==> config.mk <==
export PLATFORM = ihp-sg13g2
export DESIGN_NAME = pb_debounce_multi
export DESIGN_NICKNAME = d
export VERILOG_FILES = /design/src/rtl/pb_debounce_pkg.sv /design/src/rtl/pb_debounce_ch.sv /design/src/rtl/pb_debounce_multi.sv
export SDC_FILE = /design/constraint.sdc
export NUM_CORES = 1
export LEC_CHECK = 0
export ABC_AREA = 1
export BUFFER_PORTS_ARGS = -buffer_cell sg13g2_buf_2
export CAP_MARGIN = 0
export CORE_ASPECT_RATIO = 0.9
export CORE_MARGIN = 25
export CORE_UTILIZATION = 46
export DETAILED_ROUTE_END_ITERATION = 10
export PLACE_DENSITY = 0.76
export REMOVE_ABC_BUFFERS = 1
export SLEW_MARGIN = 30
export SYNTH_ARGS = -nofsm -noshare
export SYNTH_HDL_FRONTEND = slang
export SYNTH_SLANG_ARGS = --single-unit
==> constraint.sdc <==
create_clock -name clk -period 0.8 [get_ports clk]
set_clock_uncertainty 0.05 [all_clocks]
set_input_delay 0.04 -clock clk [delete_from_list [all_inputs] [get_ports clk]]
set_output_delay 0.04 -clock clk [all_outputs]
set_load 0.01 [all_outputs]
==> src/rtl/pb_debounce_pkg.sv <==
// Shared constants and helpers for the multi-channel push-button debouncer.
// The long-press option is enabled by defining PB_DEBOUNCE_LONG_PRESS_EN.
package pb_debounce_pkg;

  localparam int PB_SYNC_STAGES     = 2;
  localparam int PB_DEF_N_CH        = 4;
  localparam int PB_DEF_WIN         = 4;
  localparam int PB_DEF_SAMPLE_DIV  = 1;
  localparam int PB_DEF_HOLD_TICKS  = 1000;

  // Bits needed for a counter that must be able to hold max_val.
  function automatic int pb_cnt_w(input int max_val);
    return (max_val < 1) ? 1 : $clog2(max_val + 1);
  endfunction

endpackage

==> src/rtl/pb_debounce_ch.sv <==
// One debounce channel: synchroniser, sample window, hysteretic level and edge pulses.
// Optional long-press hold counter built only when PB_DEBOUNCE_LONG_PRESS_EN is defined.
module pb_debounce_ch
  import pb_debounce_pkg::*;
#(
  parameter int WIN = PB_DEF_WIN
`ifdef PB_DEBOUNCE_LONG_PRESS_EN
  , parameter int HOLD_TICKS = PB_DEF_HOLD_TICKS
`endif
) (
  input  logic clk,
  input  logic rst_n,
  input  logic tick,
  input  logic pb_raw,
  output logic level,
  output logic press,
  output logic rel,
  output logic long_p
);

  logic [PB_SYNC_STAGES-1:0] sync_p0;
  logic [WIN-1:0]            win_p1;
  logic                      level_next;

  // Stage 0: metastability synchroniser, runs every clk
  always_ff @(posedge clk or negedge rst_n) begin
    if (!rst_n) begin
      sync_p0 <= '0;
    end else begin
      sync_p0 <= {sync_p0[PB_SYNC_STAGES-2:0], pb_raw};
    end
  end

  // Stage 1: sample window, advances only on the shared tick
  always_ff @(posedge clk or negedge rst_n) begin
    if (!rst_n) begin
      win_p1 <= '0;
    end else if (tick) begin
      win_p1 <= {win_p1[WIN-2:0], sync_p0[PB_SYNC_STAGES-1]};
    end
  end

  always_comb begin
    level_next = level;
    if (&win_p1) begin
      level_next = 1'b1;
    end else if (~|win_p1) begin
      level_next = 1'b0;
    end
  end

  // Stage 2: debounced level with pulses aligned to the first cycle of the new level
  always_ff @(posedge clk or negedge rst_n) begin
    if (!rst_n) begin
      level <= 1'b0;
      press <= 1'b0;
      rel   <= 1'b0;
    end else begin
      level <= level_next;
      press <= ~level & level_next;
      rel   <= level & ~level_next;
    end
  end

`ifdef PB_DEBOUNCE_LONG_PRESS_EN
  localparam int              CW      = pb_cnt_w(HOLD_TICKS);
  localparam logic [CW-1:0]   HOLD    = CW'(HOLD_TICKS);
  localparam logic [CW-1:0]   HOLD_M1 = CW'(HOLD_TICKS - 1);

  logic [CW-1:0] hold_cnt;

  // Saturation at HOLD guarantees a single pulse per press.
  always_ff @(posedge clk or negedge rst_n) begin
    if (!rst_n) begin
      hold_cnt <= '0;
      long_p   <= 1'b0;
    end else begin
      long_p <= 1'b0;
      if (!level) begin
        hold_cnt <= '0;
      end else if (tick && (hold_cnt != HOLD)) begin
        hold_cnt <= hold_cnt + CW'(1);
        long_p   <= (hold_cnt == HOLD_M1);
      end
    end
  end
`else
  assign long_p = 1'b0;
`endif

endmodule

==> src/rtl/pb_debounce_multi.sv <==
// N_CH-channel push-button debouncer sharing one sample-tick prescaler.
// Long-press pulses are available when PB_DEBOUNCE_LONG_PRESS_EN is defined.
module pb_debounce_multi
  import pb_debounce_pkg::*;
#(
  parameter int N_CH       = PB_DEF_N_CH,
  parameter int WIN        = PB_DEF_WIN,
  parameter int SAMPLE_DIV = PB_DEF_SAMPLE_DIV,
  parameter int HOLD_TICKS = PB_DEF_HOLD_TICKS
) (
  input  logic            clk,
  input  logic            rst_n,
  input  logic [N_CH-1:0] pb_in,
  output logic [N_CH-1:0] pb_level,
  output logic [N_CH-1:0] pb_press,
  output logic [N_CH-1:0] pb_release,
  output logic [N_CH-1:0] pb_long
);

  logic tick;

  generate
    if (N_CH < 1) begin : g_bad_nch
      $error("pb_debounce_multi: N_CH must be >= 1");
    end
    if (WIN < 2) begin : g_bad_win
      $error("pb_debounce_multi: WIN must be >= 2");
    end
    if (SAMPLE_DIV < 1) begin : g_bad_div
      $error("pb_debounce_multi: SAMPLE_DIV must be >= 1");
    end
    if (HOLD_TICKS < 1) begin : g_bad_hold
      $error("pb_debounce_multi: HOLD_TICKS must be >= 1");
    end
  endgenerate

  generate
    if (SAMPLE_DIV == 1) begin : g_no_div
      assign tick = 1'b1;
    end else begin : g_div
      localparam int            DW       = pb_cnt_w(SAMPLE_DIV - 1);
      localparam logic [DW-1:0] DIV_LAST = DW'(SAMPLE_DIV - 1);

      logic [DW-1:0] div_cnt;

      always_ff @(posedge clk or negedge rst_n) begin
        if (!rst_n) begin
          div_cnt <= '0;
        end else if (div_cnt == DIV_LAST) begin
          div_cnt <= '0;
        end else begin
          div_cnt <= div_cnt + DW'(1);
        end
      end

      assign tick = (div_cnt == DIV_LAST);
    end
  endgenerate

  generate
    for (genvar i = 0; i < N_CH; i++) begin : g_ch
      pb_debounce_ch #(
        .WIN        (WIN)
`ifdef PB_DEBOUNCE_LONG_PRESS_EN
        , .HOLD_TICKS (HOLD_TICKS)
`endif
      ) u_ch (
        .clk    (clk),
        .rst_n  (rst_n),
        .tick   (tick),
        .pb_raw (pb_in[i]),
        .level  (pb_level[i]),
        .press  (pb_press[i]),
        .rel    (pb_release[i]),
        .long_p (pb_long[i])
      );
    end
  endgenerate

endmodule
After elaboration in Yosys (flattened, before gate mapping)

Index checks and enable logic that the tools add are counted.

Register bits after elaboration: 36
Bits in latches: 0
Memory bits (writable): 0
Memory bits (read-only): 0
Output and inout bits: 16
Word-level logic and storage cells: 52
Memories kept: 0

Add/subtract/negate cells: 0
Multiply operators: 0
Divide/modulo/power cells: 0
Magnitude comparators: 0
Equal/unequal tests: 0
Shift operators: 0
Mux-type cells: 8
Bitwise gates (word level): 16
Reduce and logical (&&, ||, !) cells: 8

Operator list:

| operator            | number |
|---|---|
| AND reduction 4 bit | 4 |
| OR reduction 4 bit  | 4 |
| bitwise AND 1 bit   | 8 |
| 2-to-1 mux 1 bit    | 8 |
| NOT 1 bit           | 8 |

Depth between registers and ports, before layout

Gate-level depths: netlist (run 1).

Depth in word-level cells: 5
Gate-level depth with buffers: 4
Mapped depth without buffers: 4

Cells and area by module

From an unflattened synthesis (run 1), not the netlist that was laid out.

Cell total of the unflattened synthesis: 113
Area total of the unflattened synthesis: 2482.1 sq um

By module, submodules not included:

| module            | times used | cells an instance | area an instance (sq um) | seq. area each (sq um) |
|---|---|---|---|---|
| pb_debounce_ch    | 4          | 28                | 618.7                    | 440.9 |
| pb_debounce_multi | 1          | 1                 | 7.3                      | 0.0 |

Worst setup path before layout (run 1)

Ideal clock, no wire load.

Path kind: register to register
Start point: register g_ch[0].u_ch.win_p1[2]
End point: register g_ch[0].u_ch.press
Library setup time: 119 ps
Arrival time: 389 ps
Path slack: 242 ps
Cell stages (with the launch flop): 4
Clock period less this slack: 558 ps
Cells stage by stage: dfrbpq_1 > nand2_2 > or2_1 > nor2_2

Word-level cells in the longest chain between the ends: 4
Elaborated cells between the ends (all ways): 5
Those cells by class: 2 x mux; 1 x bitwise; 2 x reduce/logical

Ends and longest elaborated chain:

| element                | line                 | source |
|---|---|---|
| start, declared        | pb_debounce_ch.sv:22 | `logic [WIN-1:0] win_p1;` |
| start signal, assigned | pb_debounce_ch.sv:39 | `win_p1 <= {win_p1[WIN-2:0], sync_p0[PB_SYNC_STAGES-1]};` |
| OR reduction 4 bit     | pb_debounce_ch.sv:47 | `end else if (~\|win_p1) begin` |
| 2-to-1 mux 1 bit       | pb_debounce_ch.sv:47 |  |
| 2-to-1 mux 1 bit (*)   | pb_debounce_ch.sv:45 | `if (&win_p1) begin` |
| bitwise AND 1 bit (*)  | pb_debounce_ch.sv:60 | `press <= ~level & level_next;` |
| end signal, assigned   | pb_debounce_ch.sv:60 |  |
| end, declared          | pb_debounce_ch.sv:16 | `output logic press,` |

Every way passes the cells marked *; elsewhere a longest branch is shown, timed or not.

Worst setup path after layout (run 1)

Start point: register g_ch[2].u_ch.level
End point: output port pb_level[2]

RTL lines:

| element                | line                    | source |
|---|---|---|
| start, declared        | pb_debounce_ch.sv:15    | `output logic level,` |
| start signal, assigned | pb_debounce_ch.sv:59    | `level <= level_next;` |
| end, declared          | pb_debounce_multi.sv:14 | `output logic [N_CH-1:0] pb_level,` |

No word-level cell between the ends.

==> results of run 1 <==
## flip-flops by register name, indices dropped and copies added, names as in the netlist
name               flops
g_ch.u_ch.press        4
g_ch.u_ch.rel          4
g_ch.u_ch.win_p1      16
g_ch.u_ch.sync_p0      8
g_ch.u_ch.level        4
## power by group
group | internal [mW] | switching, mW
registers | 2.51 | 0.0477
clock network | 0.426 | 0.383
logic | 0.0783 | 0.0729
total | 3.01 | 0.504
## cell usage after synthesis
| master | count |
|---|---|
| nor2_1 | 4 |
| buf_1 | 16 |
| dfrbpq_1 | 36 |
| tielo | 1 |
| nor2b_1 | 4 |
| nand2_1 | 16 |
| nand2_2 | 4 |
| or2_1 | 4 |
| nor2_2 | 8 |
## per-stage QoR
stage	util	power [mW]	hold WS (ps)	area (sq um)	std cells
final	0.5437	3.515	142.3	2549	119
after global routing	0.5437	3.634	146.4	2549	119
after CTS	0.5437	3.544	144.1	2549	119
after detailed placement	0.4973	2.721	81.16	2332	102
after global placement	0.4973	2.708	81.05	2332	102
after floorplan	-	2.631	22.23	2141	80
## routing by layer
| metal | up-vias | GRT usage |
|---|---|---|
| Metal5 | - | 0 |
| Metal4 | 0 | 0 |
| Metal3 | 0 | 0.04481 |
| Metal2 | 255 | 0.07039 |
| Metal1 | 348 | - |
## kinds of logic (layout without fill, tap and decap cells)
group | after synthesis | after routing | share of synthesized area
other | 1 | 4 | 0.003247
and+or+nand+nor | 40 | 40 | 0.1558
DFF | 36 | 36 | 0.7890
buffers and inverters | 16 | 39 | 0.05195
## what timing repair did
| action | CTS | global route |
|---|---|---|
| setup buffers | 0 | 0 |
| hold buffers | 4 | 0 |
| hold endpoints to repair | 4 | 0 |
## worst min path at each step
stage | from | endpoint | slack [ps] | cells after the start
detailed placement | pb_in[3] | g_ch[3].u_ch.sync_p0[0]$_DFF_PN0_ | 80 | 1
CTS | g_ch[2].u_ch.sync_p0[1]$_DFF_PN0_ | g_ch[2].u_ch.win_p1[0]$_DFF_PN0_ | 140 | 0
finish | g_ch[2].u_ch.sync_p0[1]$_DFF_PN0_ | g_ch[2].u_ch.win_p1[0]$_DFF_PN0_ | 140 | 0
global placement | pb_in[2] | g_ch[2].u_ch.sync_p0[0]$_DFF_PN0_ | 80 | 1
global route | g_ch[2].u_ch.sync_p0[1]$_DFF_PN0_ | g_ch[2].u_ch.win_p1[0]$_DFF_PN0_ | 150 | 0
floorplan | pb_in[0] | g_ch[0].u_ch.sync_p0[0]$_DFF_PN0_ | 20 | 0
## placed cells by master (no fill, tap or decap), drive strengths merged
master,instances
nor2,12
tielo,4
buf,31
nor2b,4
or2,4
dlygate4sd3,4
dfrbpq,36
nand2,20
inv,4
## area by class of cell
cell class                 instances  area (sq um)
timing repair buffer              26         255.8
clock buffer                       9         130.6
tie                                4         29.03
sequential                        36          1764
fill                             249          2139
clock inverter                     4         21.77
multi-input combinational         40         348.4
==> results.tsv, run 1 <==
stage	metric	value	unit
floorplanning	die area	0.01434	sq mm
routing	number of vias per cell	5.067	
critical_path	CP max-delay cell	dfrbpq_1	
clock_network	CTS buffer count	9	
floorplanning	die width	123.5	um
synthesis	count of different cell masters after synthesis	9	
grt	global-route wire length before repair	4334	um
place	DP Wirelength	2069	um
status	outcome	finished clean	
critical_path	crit path from	g_ch[2].u_ch.level$_DFF_PN0_	
layout	area grow syn2layout	14.04	%
critical_path	flop2flop setup slack	180	ps
routing	routed via count	603	
clock_network	Clock transition at path regs	40	ps
timing	Final Setup Violations	0	
timing	Slew @ Worst Pin	225.4	ps
critical_path	Max stage delay on crit path	220	ps
timing	Fin Setup TNS	0	ps
pwr	Pwr per Cell Area	1379	mW/mm^2
clock_network	Clock Latency Late Sink	210	ps
grt	grt total ovfl	0	
synthesis	cell area after synthesis	0.002235	sq mm
timing	max-fanout violation count	0	
timing	final max-slew violation count	0	
clock_network	post-CTS sizing	0	
synthesis	post-synthesis cell count	93	
critical_path	crit path capture	pb_level[2]	
hold_path	Worst Hold Class	flop to flop	
floorplanning	n_taps	0	
pwr	Leak Pwr	148.7	nW
clock_network	Clock Sinks	36	
grt	GRT Total Usage	0.02809	
place	pre-CTS WS	195.3	ps
synthesis	area share of the largest cell type after synthesis	0.7890	
critical_path	cell family with most CP delay	flip-flops	
timing	worst setup margin	171.8	ps
synthesis	Synth area leader	dfrbpq_1	
critical_path	Worst setup SP type	flop	
clock_network	htree depth	3	
layout	fin nets	123	
routing	Post-DRT Antenna Nets	0	
critical_path	Crit path depth	1	
critical_path	R2R depth	3	
routing	DRC viols	0	
layout	share of cells above drive strength 1	0.3193	
critical_path	Critical Path RT	710	ps
routing	DR top layer	Metal3	
critical_path	crit end category	primary output	
pwr	maximum vdd drop	0.01406	V
clock_network	largest buffer count on any clock path	2	
floorplanning	Starting Density	0.4768	
routing	DR WL Metal3	1200	um
place	PortBufs	17	
grt	largest net degree at the start of global routing	9	
clock_network	clock tree from TritonCTS	built	
synthesis	Synth area leaders	dfrbpq_1, buf_1, nand2_1	
place	RePlAce Congestion	0.4843	
timing	Worst slew margin	0.9101	
routing	wl on Metal2	1471	um
floorplanning	Die Span Y	116.1	um
timing	fmax	1592	MHz
critical_path	Critical Path AT	540	ps
clock_network	Root Buffer	buf_4	
routing	Metal4 wire length	0	um
routing	Total Wirelength	2671	um
layout	n_diodes	0	
run	max cap viols	0	
timing	fin crit period	628.2	ps
grt	initial antenna violation count	0	
routing	TritonRoute pass-1 iters	3	
floorplanning	core area	0.004688	sq mm
critical_path	reg2reg end	g_ch[1].u_ch.level$_DFF_PN0_	
synthesis	total number of yosys warnings	1	
synthesis	syn avg cell area	24.04	sq um
floorplanning	IO Count	22	
critical_path	critical path class	flop to primary output	
timing	RSZ-0062 raised after global routing	no	
synthesis	number of synthesized register bits	36	
grt	vias in the first global route	674	
routing	WL/cell	22.45	um
floorplanning	Cell Rows	17	
critical_path	CP Max Fanout	4	
critical_path	critical path buffer and inverter count	1	
timing	Final Hold Viols	0	
critical_path	reg-to-reg critical path startpoint	g_ch[1].u_ch.win_p1[1]$_DFF_PN0_	
routing	DRT iter0 DRCs	31	
timing	Tcrit/Tclk final	0.7853	
synthesis	register area share after synthesis	0.7890	
critical_path	crit path cell chain	buf_2	
Note: power is estimated with default switching activity, not from simulation.
==> inputs of run 2 (changes only) <==
Settings changed: ABC_AREA 1 to 0, PLACE_DENSITY 0.76 to 0.73.
==> run 2 against run 1 <==
Hold slack lost 130 ps; non-clock buffer count fell by 1; critical path type is now flop to flop; design area increased by 0.21%; synthesized cell count fell by 6.5%; register-to-register slack got worse by 50 ps; largest power group unchanged; clock-buffer cell count is the same; via count increased by 7.6%; critical path depth increased by 1.
==> results.tsv, run 2 <==
stage	metric	value	unit	change
status	outcome	finished clean		
synthesis	count of different cell masters after synthesis	11		+2
timing	max-fanout violation count	0		unchanged
synthesis	area share of the largest cell type after synthesis	0.7870		-0.001917
place	pre-CTS WS	166.9	ps	-28.33 ps
clock_network	Clock transition at path regs	40	ps	about the same
layout	area grow syn2layout	14.01	%	about the same
floorplanning	IO Count	22		unchanged
layout	fin nets	116		-5.7%
synthesis	top cells by count, synth	dfrbpq_1, buf_1, o21ai_1		
synthesis	register area share after synthesis	0.7870		-0.001917
timing	Fin Setup TNS	0	ps	unchanged
pwr	Clk pwr share	0.236		+0.006
floorplanning	Die Span Y	116.2	um	about the same
synthesis	cell area after synthesis	0.002241	sq mm	+0.24%
layout	n_diodes	0		unchanged
clock_network	setup bufs post-CTS	0		unchanged
layout	final instance area	0.002555	sq mm	+0.21%
routing	Post-DRT Antenna Nets	0		unchanged
floorplanning	Starting Density	0.4779		+0.001161
synthesis	Main synth FF type	dfrbpq_1		
routing	DRC viols	0		unchanged
layout	Reg with most FFs	g_ch.u_ch.win_p1		
layout	share of cells above drive strength 1	0.3036		-0.01576
pwr	Leak Pwr	149.2	nW	+0.36%
routing	number of vias per cell	5.795		+14%
clock_network	Root Buffer	buf_4		
floorplanning	n_taps	0		unchanged
critical_path	crit end category	flop		
timing	Final Setup Violations	0		unchanged
timing	Tcrit/Tclk final	0.8333		+0.04805
synthesis	count leader, synth	dfrbpq_1		
clock_network	clock tree from TritonCTS	built		
synthesis	Synth area leaders	dfrbpq_1, buf_1, nor4_2		
pwr	combinational power share	0.028		-0.015
critical_path	Worst setup SP type	flop		
pwr	maximum vdd drop	0.005363	V	-62%
critical_path	Critical Path AT	700	ps	+160 ps
layout	Finished Core Util	0.5449		+0.001161
timing	Final Hold Viols	0		unchanged
pwr	register share of total power	0.737		+0.010
place	Placed Area	0.002337	sq mm	+0.23%
place	PortBufs	17		unchanged
grt	global-route wire length before repair	4305	um	-0.67%
critical_path	Critical Path RT	830	ps	+120 ps
synthesis	total number of yosys warnings	1		unchanged
timing	fin crit period	666.7	ps	+38.44 ps
grt	largest net degree at the start of global routing	9		unchanged
hold_path	Worst Hold Class	primary input to async pin		
pwr	total power	3.379	mW	-3.9%
synthesis	Synth area leader	dfrbpq_1		
clock_network	Clock Sinks	36		unchanged
synthesis	syn avg cell area	25.76	sq um	+7.2%
pwr	Pwr per Cell Area	1323	mW/mm^2	-4.1%
routing	DRT iter0 DRCs	28		-9.7%
layout	registers with the most flip-flops	g_ch.u_ch.win_p1 x16, g_ch.u_ch.sync_p0 x8		
timing	fmax	1500	MHz	-5.8%
timing	final max-slew violation count	0		unchanged
routing	Total Wirelength	2780	um	+4.1%
routing	WL/cell	24.82	um	+11%
floorplanning	core area	0.004688	sq mm	unchanged
run	max cap viols	0		unchanged
clock_network	post-CTS sizing	0		unchanged
layout	commonest non-fill, non-tap cells in the layout	dfrbpq_1, buf_2, buf_4		
clock_network	htree depth	3		unchanged
critical_path	CP Max Fanout	4		unchanged
timing	Worst slew margin	0.9428		+0.03268
layout	commonest non-fill, non-tap cell in the layout	dfrbpq_1		
grt	vias in the first global route	680		+0.89%
grt	grt total ovfl	0		unchanged
floorplanning	die width	123.6	um	about the same
synthesis	number of synthesized register bits	36		unchanged
clock_network	Clock Latency Late Sink	210	ps	about the same
place	DP Wirelength	2048	um	-1.0%
routing	routed via count	649		+7.6%
clock_network	CTS buffer count	9		unchanged
pwr	switching power	461.0	uW	-8.4%
grt	initial antenna violation count	0		unchanged
pwr	internal power	2.918	mW	-3.1%
floorplanning	Cell Rows	17		unchanged
place	RePlAce Congestion	0.4849		+0.12%
layout	max reg flops	16		unchanged
clock_network	largest buffer count on any clock path	2		unchanged
synthesis	post-synthesis cell count	87		-6.5%
grt	GRT Total Usage	0.02809		unchanged
timing	worst setup margin	133.3	ps	-38.44 ps
timing	RSZ-0062 raised after global routing	no		
floorplanning	die area	0.01436	sq mm	+0.14%
routing	TritonRoute pass-1 iters	4		+1
pwr	Net Sw Frac	0.1364		-0.006852
critical_path	critical path class	flop to flop		
timing	Slew @ Worst Pin	143.4	ps	-81.93 ps
==> run 2: repair_timing <==
item / CTS / global route
hold buffers: 4 / 0
setup endpoints to repair: 0 / 0
hold endpoints to repair: 4 / 0
==> run 2: through the flow <==
stage / cells / hold WS [ps]
floorplan: 74 / 22.23
global placement: 95 / 81.27
detailed placement: 95 / 81.18
CTS: 112 / 9.073
global route: 112 / 3.929
finish: 112 / 10.64
==> run 2: power groups by stage <==
stage,combinational (mW),sequential (mW),clock [mW]
6_report,0.0935,2.49,0.796
2_1_floorplan,0.0243,2.51,0
5_1_grt,0.105,2.49,0.882
3_3_place_gp,0.0786,2.51,0
4_1_cts,0.0948,2.49,0.821
3_5_place_dp,0.0832,2.51,0
==> run 2: final cells by class <==
| cell class | instances | area (sq um) |
|---|---|---|
| clock inverter | 4 | 21.77 |
| multi-input combinational | 31 | 337.5 |
| fill | 242 | 2134 |
| timing repair buffer | 25 | 255.8 |
| clock buffer | 9 | 130.6 |
| sequential | 36 | 1764 |
| inverter | 3 | 16.33 |
| tie | 4 | 29.03 |
==> run 2: worst paths after layout <==
kind,slack [ps],from,end,cells past startpoint
min,10,rst_n,g_ch[0].u_ch.win_p1[3]$_DFF_PN0_,1
max,130,g_ch[0].u_ch.win_p1[2]$_DFF_PN0_,g_ch[0].u_ch.level$_DFF_PN0_,2
min reg2reg,140,g_ch[1].u_ch.sync_p0[1]$_DFF_PN0_,g_ch[1].u_ch.win_p1[0]$_DFF_PN0_,0
min in group clk,140,g_ch[1].u_ch.sync_p0[1]$_DFF_PN0_,g_ch[1].u_ch.win_p1[0]$_DFF_PN0_,0
max reg2reg,130,g_ch[0].u_ch.win_p1[2]$_DFF_PN0_,g_ch[0].u_ch.level$_DFF_PN0_,2
max in group asynchronous,490,rst_n,g_ch[1].u_ch.level$_DFF_PN0_,2
==> run 2: layer usage <==
layer,routed length (um),GRT usage
Metal5,0,0
Metal4,49,0
Metal3,1218,0.04774
Metal2,1512,0.06660
==> run 2: kinds of logic after synthesis <==
group / share of synthesized area
compound gates: 0.03239
buf+inv: 0.05911
flops: 0.7870
other cells: 0.003239
simple gates: 0.1182
==> run 2: worst max-delay path, cell delays in order, from the launching register on <==
cell      delay (ps)
dfrbpq_1         230
nand4_1          170
nand3_1           90
==> inputs of run 3 (changes only) <==
Settings changed: ABC_AREA 0 to 1.
==> run 3 against run 2 <==
Design area grew 0.64%; first-iteration DRC count grew 21%; core utilization increased by 0.35 points; die area decreased by 0.14%; cell count rose by 7.1%; clock power increased by 2.8%; clock-buffer cell count stayed put; critical path depth grew 1; maximum frequency is 7.2% lower; register-to-register slack gained 60 ps; total power is 4.4% higher; hold slack improved by 130 ps.
==> results.tsv, run 3 (synthesized netlist as in run 1, its figures left out) <==
stage	metric	value	unit	change
hold_path	hold depth	0		
pwr	switching power	511.0	uW	+11%
layout	n_diodes	0		unchanged
critical_path	Worst setup SP type	primary input		
layout	commonest non-fill, non-tap cells in the layout	dfrbpq_1, buf_2, nand2_1		
clock_network	largest buffer count on any clock path	2		unchanged
timing	worst setup margin	81.40	ps	-51.92 ps
place	PortBufs	17		unchanged
critical_path	Critical Path AT	710	ps	about the same
floorplanning	die area	0.01434	sq mm	-0.14%
floorplanning	Die Span Y	116.1	um	about the same
grt	largest net degree at the start of global routing	9		unchanged
timing	WHS	145.6	ps	+134.9 ps
grt	global-route wire length before repair	4550	um	+5.7%
pwr	maximum vdd drop	0.005531	V	+3.1%
routing	Post-DRT Antenna Nets	0		unchanged
timing	Fin Setup TNS	0	ps	unchanged
clock_network	Root Buffer	buf_4		
layout	commonest non-fill, non-tap cell in the layout	dfrbpq_1		
timing	max-fanout violation count	0		unchanged
pwr	Pwr per Cell Area	1372	mW/mm^2	+3.7%
floorplanning	Starting Density	0.4768		-0.001161
status	outcome	finished clean		
routing	WL/cell	22.82	um	-8.1%
critical_path	critical path class	primary input to async pin		
pwr	combinational power share	0.044		+0.016
pwr	Leak Pwr	148.5	nW	-0.48%
clock_network	setup bufs post-CTS	0		unchanged
clock_network	Clock Sinks	36		unchanged
timing	Tcrit/Tclk final	0.8982		+0.06490
place	DP Wirelength	2017	um	-1.5%
routing	Metal4 wire length	0	um	-100%
routing	Total Wirelength	2738	um	-1.5%
clock_network	clock tree from TritonCTS	built		
layout	area grow syn2layout	15.02	%	
clock_network	htree depth	3		unchanged
routing	wl on Metal2	1341	um	-11%
layout	registers with the most flip-flops	g_ch.u_ch.win_p1 x16, g_ch.u_ch.sync_p0 x8		
run	max cap viols	0		unchanged
routing	number of vias per cell	5.158		-11%
timing	final max-slew violation count	0		unchanged
clock_network	Clock transition at path regs	40	ps	about the same
critical_path	Max stage delay on crit path	350	ps	+120 ps
routing	DRC viols	0		unchanged
grt	grt total ovfl	0		unchanged
pwr	Clk pwr share	0.232		-0.004
critical_path	CP Max Fanout	8		+4
routing	routed via count	619		-4.6%
floorplanning	die width	123.5	um	about the same
place	pre-CTS WS	168.7	ps	+1.780 ps
layout	Reg with most FFs	g_ch.u_ch.win_p1		
timing	fin crit period	718.6	ps	+51.92 ps
place	RePlAce Congestion	0.4847		about the same
routing	DRT iter0 DRCs	34		+21%
pwr	register share of total power	0.724		-0.013
floorplanning	n_taps	0		unchanged
routing	DR WL Metal3	1396	um	+15%
pwr	internal power	3.015	mW	+3.3%
hold_path	Worst Hold Class	flop to flop		
timing	Final Hold Viols	0		unchanged
clock_network	CTS buffer count	9		unchanged
pwr	Net Sw Frac	0.1449		+0.008509
grt	GRT Total Usage	0.02967		+0.001587
timing	Final Setup Violations	0		unchanged
layout	fin nets	124		+6.9%
layout	share of cells above drive strength 1	0.3417		+0.03810
routing	TritonRoute pass-1 iters	3		-1
grt	vias in the first global route	697		+2.5%
floorplanning	IO Count	22		unchanged
critical_path	Critical Path RT	800	ps	-30 ps
timing	Worst slew margin	0.9262		-0.01659
layout	Finished Core Util	0.5484		+0.003483
layout	max reg flops	16		unchanged
timing	Slew @ Worst Pin	185.0	ps	+41.60 ps
pwr	total power	3.526	mW	+4.4%
critical_path	crit path cell chain	dlygate4sd3_1 -> buf_2 -> buf_1		
floorplanning	Cell Rows	17		unchanged
critical_path	R2R depth	3		+1
timing	fmax	1392	MHz	-7.2%
critical_path	crit end category	async pin		
clock_network	Clock Latency Late Sink	220	ps	about the same
critical_path	CP max-delay cell	dlygate4sd3_1		
floorplanning	core area	0.004688	sq mm	unchanged
timing	RSZ-0062 raised after global routing	no		
grt	initial antenna violation count	0		unchanged
-- run 3: final timing paths --
check	start	endpoint	slack (ps)
min	g_ch[0].u_ch.sync_p0[1]$_DFF_PN0_	g_ch[0].u_ch.win_p1[0]$_DFF_PN0_	150
max	rst_n	g_ch[2].u_ch.level$_DFF_PN0_	80
max reg2reg	g_ch[2].u_ch.win_p1[1]$_DFF_PN0_	g_ch[2].u_ch.level$_DFF_PN0_	190
min reg2reg	g_ch[0].u_ch.sync_p0[1]$_DFF_PN0_	g_ch[0].u_ch.win_p1[0]$_DFF_PN0_	150
max in group clk	g_ch[0].u_ch.level$_DFF_PN0_	pb_level[0]	170
min in group asynchronous	rst_n	g_ch[2].u_ch.press$_DFF_PN0_	360
-- run 3: metrics by stage --
step	area, sq um	std cells
6_report	2571	120
5_1_grt	2571	120
4_1_cts	2569	120
3_5_place_dp	2335	102
3_3_place_gp	2335	102
2_1_floorplan	2141	80
-- run 3: per-layer routing --
metal,vias to the layer above,GRT usage,part of all wire
Metal5,-,0,0
Metal1,347,-,-
Metal3,0,0.05212,0.51
Metal2,272,0.06818,0.49
Metal4,0,0,0
-- run 3: critical path: cells and delay by family --
kind                   cells  cell delay [ps]
buffers and inverters      3              670
-- run 3: power groups by stage --
stage / Sequential, mW / Combinational, mW / Clock [mW]
2_1_floorplan: 2.58 / 0.0513 / 0
3_3_place_gp: 2.58 / 0.139 / 0
6_report: 2.55 / 0.154 / 0.818
4_1_cts: 2.56 / 0.158 / 0.844
5_1_grt: 2.56 / 0.174 / 0.920
3_5_place_dp: 2.58 / 0.142 / 0
-- run 3: what timing repair did --
action | CTS | global route
hold endpoints to repair | 7 | 0
hold buffers | 5 | 0
resized for setup | 0 | 1
setup endpoints to repair | 0 | 8
-- run 3: area by class of cell --
class	count	area [sq um]
Fill cell	246	2117
Clock inverter	4	21.77
Timing Repair Buffer	27	277.6
Tie cell	4	29.03
Clock buffer	9	130.6
Multi-Input combinational cell	40	348.4
Sequential cell	36	1764
